`config.mk`:
```
export PLATFORM = ihp-sg13g2
export DESIGN_NAME = ram_block_mover
export DESIGN_NICKNAME = d
export VERILOG_FILES = /design/src/rtl/ram_block_mover.sv
export SDC_FILE = /design/constraint.sdc
export NUM_CORES = 1
export LEC_CHECK = 0
export BUFFER_PORTS_ARGS = -buffer_cell sg13g2_buf_4
export CORE_MARGIN = 20
export CORE_UTILIZATION = 50
export CTS_BUF_LIST = sg13g2_buf_8
export DETAILED_ROUTE_END_ITERATION = 10
export GPL_TIMING_DRIVEN = 1
export PLACE_DENSITY = 0.76
export RECOVER_POWER = 100
export SLEW_MARGIN = 20
export SYNTH_ARGS = -nofsm -noshare
export SYNTH_HDL_FRONTEND = slang
export SYNTH_SLANG_ARGS = --single-unit
```
`constraint.sdc`:
```
create_clock -name clk -period 1.4 [get_ports clk]
set_input_delay 0.14 -clock clk [delete_from_list [all_inputs] [get_ports clk]]
set_output_delay 0.14 -clock clk [all_outputs]
set_load 0.03 [all_outputs]
```
`src/rtl/ram_block_mover.sv`:
```
// ram_block_mover: bus-master block engine for a single-port 16K x 16 RAM.
// Each operation either copies a block of words from src to dst, or fills a block at dst with a constant.
// A copy takes two cycles per word: a read cycle followed by a write cycle.
// A fill takes one cycle per word, because it only writes.
// Pointers wrap modulo 2**ADDR_W.
module ram_block_mover #(
  parameter int unsigned ADDR_W = 14,
  parameter int unsigned DATA_W = 16
) (
  input  logic              clk,
  input  logic              rst_n,
  input  logic              start,
  input  logic              fill,
  input  logic [ADDR_W-1:0] src_addr,
  input  logic [ADDR_W-1:0] dst_addr,
  input  logic [ADDR_W:0]   length,
  input  logic [DATA_W-1:0] fill_value,
  output logic              busy,
  output logic              done,
  output logic [ADDR_W-1:0] mem_address,
  output logic              mem_load,
  output logic [DATA_W-1:0] mem_in_value,
  input  logic [DATA_W-1:0] mem_out
);

  localparam int unsigned CNT_W = ADDR_W + 1;
  localparam logic [CNT_W-1:0]  CNT_ONE = CNT_W'(1);
  localparam logic [ADDR_W-1:0] PTR_ONE = ADDR_W'(1);

  typedef enum logic [1:0] {
    IDLE = 2'd0,
    RD   = 2'd1,
    WR   = 2'd2,
    DONE = 2'd3
  } state_e;

  state_e              state_q;
  logic [ADDR_W-1:0]   src_q;
  logic [ADDR_W-1:0]   dst_q;
  logic [CNT_W-1:0]    rem_q;
  logic                fill_q;
  logic [DATA_W-1:0]   fval_q;

  // Sequencer: accepts a request in IDLE/DONE, then alternates RD/WR (copy) or streams WR (fill).
  always_ff @(posedge clk or negedge rst_n) begin
    if (!rst_n) begin
      state_q <= IDLE;
      src_q   <= '0;
      dst_q   <= '0;
      rem_q   <= '0;
      fill_q  <= 1'b0;
      fval_q  <= '0;
    end else begin
      case (state_q)
        IDLE, DONE: begin
          if (start) begin
            src_q  <= src_addr;
            dst_q  <= dst_addr;
            rem_q  <= length;
            fill_q <= fill;
            fval_q <= fill_value;
            if (length == '0) begin
              state_q <= DONE;
            end else if (fill) begin
              state_q <= WR;
            end else begin
              state_q <= RD;
            end
          end else begin
            state_q <= IDLE;
          end
        end
        RD: begin
          state_q <= WR;
        end
        WR: begin
          src_q <= src_q + PTR_ONE;
          dst_q <= dst_q + PTR_ONE;
          rem_q <= rem_q - CNT_ONE;
          if (rem_q == CNT_ONE) begin
            state_q <= DONE;
          end else if (fill_q) begin
            state_q <= WR;
          end else begin
            state_q <= RD;
          end
        end
        default: begin
          state_q <= IDLE;
        end
      endcase
    end
  end

  // RAM port decode.
  // The RAM writes on every edge where mem_load is low, so mem_load is low only in WR.
  // In a copy, mem_in_value passes through the word read in the preceding RD cycle.
  always_comb begin
    busy         = 1'b0;
    done         = 1'b0;
    mem_load     = 1'b1;
    mem_address  = '0;
    mem_in_value = '0;
    case (state_q)
      RD: begin
        busy        = 1'b1;
        mem_address = src_q;
      end
      WR: begin
        busy         = 1'b1;
        mem_load     = 1'b0;
        mem_address  = dst_q;
        mem_in_value = fill_q ? fval_q : mem_out;
      end
      DONE: begin
        done = 1'b1;
      end
      default: begin
        busy = 1'b0;
      end
    endcase
  end

endmodule
```
==> flow_summary.ini, run 1 <==
[clock_tree]
cts_max_path_buffers = 2
cts_sinks = 62
clk_latency_ns = 0.22
numCtsBuffers = 17
cts_tree = built
cts_max_level = 4
clkSlewWorstSetupHoldPaths_ns = 0.03
cts_hold_repair.buffers = 0
cts_root_buffer = buf_8

[synth]
synthCells = 479
yosysSeqAreaShare = 0.432
syn_area_um2 = 7040
ys_types = 33
ys_ff_latch = 62
avgSynthCellArea_um2 = 14.7
yosys_warnings = 1
syn-num-nets = 558

[global_route]
antenna_found_initial = 0
grt_pass1_vias = 4066
top_usage_layer = Metal2
grtUsagemetal4 = 0.000357
track_usage = 0.0911
globalRoutemetal2Util = 0.225
grt_max_degree = 17
grt_pass1_wl_mm = 26.4
grt-ovfl-total = 0
use_metal3 = 0.148

[worst_setup_path]
critical_path.slowest_cell = nand4_1
end_kind = flop
r2r_slack_ns = 0.08
required_ns = 1.50
worst-endpoint-arrival_ns = 1.42
crit_start = rem_q[2]
cp_max_fo = 6
reg2reg_from = rem_q[2]
critical_path_class = flop to flop
cp-start-kind = flop
critPathMaxStageDelay_ns = 0.34
worst_r2r_endpoint = rem_q[11]
ff2ff_path_depth = 5
crit_chain = nor4_1, nand4_1, nor2_1, a21o_1, a21oi_1
crit_end = rem_q[11]

[finish]
layout-drive-gt1-share = 0.205
multi_input_area_um2 = 3410
register_area_um2 = 3040
nFillCells = 660
final_nets = 712
areaGrowthSynthToFinish_pct = 27.8
final_cell_mix = buf_4, buf_1, dfrbpq_1, o21ai_1, a21oi_1
layout_commonest_cell = buf_4
antenna_cells = 0
final_util = 0.672

[drt]
via_per_inst = 6.37
ant_nets = 0
drt-pass1-iter-count = 5
drc = 0
wirelength_mm = 16.8
vias = 4032
drt-initial-drc-count = 269
avgRoutedWirePerCell_um = 26.6

[sta]
fanout_violations = 1
fin_crit_ns = 1.32
setup_tns_ns = 0
hold_viol = 0
max_freq_mhz = 755
slew_headroom = 0.875
rsz0062_at_grt = no
slew_violations = 0
fin_worst_skew_ns = 0.00307
worst_pin_slew_ns = 0.313
fin_crit_sh = 0.946
setup_violations = 0

[floorplan]
die_h_um = 159
io_pins = 112
dieArea_um2 = 25200
start_util = 0.526
taps = 0
rows = 30
die_x_um = 159
core-area_um2 = 13400

[placement]
dp_hpwl_mm = 13.6
place.gp.congestion = 0.566
io_buffers = 111

[worst_hold_path]
hold_class = primary input to flop

[run_status]
status = finished with violations
violations = fanout limit

[power]
power-per-cell-area_nw_per_um2 = 1100
leakagePower_nw = 341
vdd_drop_max_v = 0.0279

[flow_run]
cap_viol_max_count = 0
## registers in the layout, indices dropped and copies added (netlist names)
name / cells
src_q: 14
fill_q: 1
fval_q: 16
state_q: 2
dst_q: 14
rem_q: 15
## how the worst min path moves through the flow
stage	startpoint	endpoint	slack, ns	cells past startpoint
after floorplan	rst_n	dst_q[0]	0.24	0
after global placement	rem_q[14]	rem_q[14]	0.28	2
after detailed placement	rem_q[14]	rem_q[14]	0.29	2
after CTS	fill_value[10]	fval_q[10]	0.09	2
after global routing	fill_value[10]	fval_q[10]	0.09	2
final	src_addr[2]	src_q[2]	0.11	3
## stage by stage
step	hold slack [ns]	total power [mW]	cells	cell area, um^2	worst slack, ns
4_1_cts	0.0915	10.0	632	9130	0.0104
3_5_place_dp	0.294	8.59	613	8710	0.0944
5_1_grt	0.0919	10.4	633	9000	0.000972
3_3_place_gp	0.285	8.47	613	8710	0.143
2_1_floorplan	0.237	7.10	479	7040	0.161
6_report	0.107	9.86	633	9000	0.0762
## report_power, final
part           internal (mW)  switching, mW
clock network          0.884          0.495
logic                   1.81           2.46
registers               3.67          0.554
## Yosys cell counts
cell | number | area [um^2]
nor2_1 | 25 | 181
a221oi_1 | 2 | 29.0
nand4_1 | 7 | 76.2
nor2_2 | 1 | 10.9
nor4_1 | 5 | 54.4
or3_1 | 2 | 25.4
a21o_1 | 10 | 127
a21oi_1 | 45 | 408
a21oi_2 | 1 | 14.5
inv_1 | 29 | 158
buf_8 | 4 | 94.3
and4_2 | 1 | 16.3
a22oi_1 | 35 | 380
and2_1 | 7 | 63.5
dfrbpq_1 | 62 | 3040
nand2_1 | 40 | 290
and3_1 | 2 | 25.4
or4_1 | 2 | 29.0
buf_2 | 23 | 209
buf_1 | 13 | 94.3
inv_2 | 1 | 7.26
or2_1 | 6 | 54.4
xor2_1 | 4 | 58.1
mux2_1 | 18 | 327
xnor2_1 | 3 | 43.5
nand3_1 | 27 | 245
nor3_1 | 14 | 127
nand2b_1 | 27 | 245
nor2b_1 | 8 | 72.6
o21ai_1 | 48 | 435
buf_4 | 2 | 29.0
and4_1 | 4 | 58.1
nand3b_1 | 1 | 12.7
## what timing repair did
item	in CTS	in global routing
pin swaps	0	0
gates resized for setup	3	8
endpoints found under the setup margin	27	26
setup buffers	0	1
## final cells by class
type / count / area share
clock buffer: 17 / 0.0446
inverter: 30 / 0.0184
sequential: 62 / 0.338
timing repair buffer: 177 / 0.219
clock inverter: 2 / 0.00121
multi-input combinational: 345 / 0.379
## routing by layer
layer | routed length, um | vias up
Metal4 | 605 | 0
Metal5 | 0 | -
Metal2 | 8510 | 1871
Metal1 | - | 2028
Metal3 | 7710 | 133
## critical path: cells and delay by family (launching register included)
kind | cells | cell delay [ns]
compound gates | 2 | 0.20
flops | 1 | 0.20
simple gates | 3 | 0.78
## cells by family (layout without fill, tap and decap cells)
logic type                Yosys count  after routing  share of synthesized area
DFF                                62             62                      0.432
muxes                              18             18                     0.0464
buffers and inverters              72            226                     0.0840
and+or+nand+nor                   179            179                      0.226
AOI/OAI and AO/OA                 141            141                      0.198
xor gates and xnor gates            7              7                     0.0144
(Power assumes the default switching activity.)
==> inputs of run 2 (changes only) <==
- CORE_UTILIZATION: 50 -> 40
- PLACE_DENSITY: 0.76 -> default
- SLEW_MARGIN: 20 -> default
==> flow_summary.ini, run 2 (same netlist as run 1, synthesis figures left out) <==
[run_status]
status = finished with violations
violations = fanout limit

[drt]
drt-initial-drc-count = 184
metal4WireLength_um = 312
vias = 3863
wirelength_mm = 16.9
drt-pass1-iter-count = 5
avgRoutedWirePerCell_um = 26.7
wl_metal2_mm = 8.48
drc = 0
via_per_inst = 6.10
wl_metal3_mm = 8.11
ant_nets = 0

[worst_setup_path]
critPathMaxStageDelay_ns = 0.30
critical_path_class = flop to flop
end_kind = flop
cp-start-kind = flop
required_ns = 1.51
cp_max_fo = 8
worst-path-buf-inv = 3
critical_path.slowest_cell = nor2_1
worst-endpoint-arrival_ns = 1.41
critPathTopFamily = buffers and inverters
crit_top_cell = buf_8
crit_chain = buf_1, a21oi_1, nor2_1, buf_8, buf_8, mux2_1

[clock_tree]
cts_hold_repair.buffers = 0
cts_max_level = 4
cts_root_buffer = buf_8
cts_max_path_buffers = 2
cts_sinks = 62
cts_tree = built
clk_latency_ns = 0.23
numCtsBuffers = 17
clkSlewWorstSetupHoldPaths_ns = 0.03
postCtsSetupBuffers = 0

[placement]
dpl-instance-area_um2 = 8760
io_buffers = 111
dp_hpwl_mm = 13.7
place.gp.congestion = 0.508
dpl_worst_slack_ns = 0.157
dp_cells = 614

[global_route]
track_usage = 0.0787
grtUsagemetal4 = 0.000309
grt_pass1_wl_mm = 26.5
grt_pass1_vias = 4115
top_usage_layer = Metal2
grt_max_degree = 17
use_metal3 = 0.134
antenna_found_initial = 0
grt-ovfl-total = 0
globalRoutemetal2Util = 0.186

[sta]
rsz0062_at_grt = no
fin_crit_sh = 0.931
setup_tns_ns = 0
hold_viol = 0
holdWs_ns = 0.104
fin_worst_skew_ns = 0.00900
fanout_violations = 1
setup_ws_ns = 0.0972
setup_violations = 0
max_freq_mhz = 768
fin_crit_ns = 1.30
slew_headroom = 0.863
slew_violations = 0
worst_pin_slew_ns = 0.344

[finish]
top_register = fval_q
layout_commonest_cell = buf_4
largest_registers = fval_q: 16 flops, rem_q: 15 flops
final_nets = 712
largest_register_ffs = 16
nFillCells = 1032
final_cell_mix = buf_4, buf_1, dfrbpq_1, o21ai_1, a21oi_1
layout-drive-gt1-share = 0.202
fin_cells = 633
areaGrowthSynthToFinish_pct = 28.1
antenna_cells = 0
stdcell_area_um2 = 9020

[flow_run]
cap_viol_max_count = 0

[floorplan]
rows = 34
dieArea_um2 = 29800
io_pins = 112
die_h_um = 173
core-area_um2 = 17000
start_util = 0.413
taps = 0
die_x_um = 173

[power]
power-per-cell-area_nw_per_um2 = 1100
leakagePower_nw = 551
vdd_drop_max_v = 0.0321

[worst_hold_path]
hold_class = primary input to flop
## run 2: stage by stage
| stage | power [mW] | util |
|---|---|---|
| final | 9.92 | 0.530 |
| after global routing | 10.5 | 0.530 |
| after CTS | 10.2 | 0.539 |
| after detailed placement | 8.70 | 0.515 |
| after global placement | 8.63 | 0.515 |
| after floorplan | 7.10 | - |
## run 2: power by group
part           switching (mW)  internal, mW
logic                    2.45          1.86
registers               0.527          3.67
clock network           0.528         0.885
total                    3.51          6.41
## run 2: routing by layer
metal	part of all wire	up-vias
Metal5	0	-
Metal4	0.018	0
Metal3	0.48	79
Metal2	0.50	1751
Metal1	-	2033
## run 2: path summary, 6_finish.rpt
check | slack, ns | end | startpoint | cells after the start
setup / recovery | 0.1 | fval_q[10] | state_q[1] | 6
hold / removal | 0.10 | fval_q[11] | fill_value[11] | 2
setup reg to reg | 0.1 | fval_q[10] | state_q[1] | 6
hold reg to reg | 0.29 | rem_q[10] | rem_q[10] | 2
max in group asynchronous | 0.63 | dst_q[11] | rst_n | 3
min in group asynchronous | 0.22 | rem_q[5] | rst_n | 1
## run 2: timing repair
action | CTS | global route
gates resized for setup | 4 | 3
endpoints found under the setup margin | 5 | 6
hold endpoints to repair | 0 | 0
## run 2: area by class of cell
class / instances / area [um^2] / area share
Multi-Input combinational cell: 345 / 3410 / 0.378
Clock inverter: 2 / 10.9 / 0.00121
Clock buffer: 17 / 401 / 0.0444
Sequential cell: 62 / 3040 / 0.337
Timing Repair Buffer: 177 / 2000 / 0.222
Inverter: 30 / 163 / 0.0181
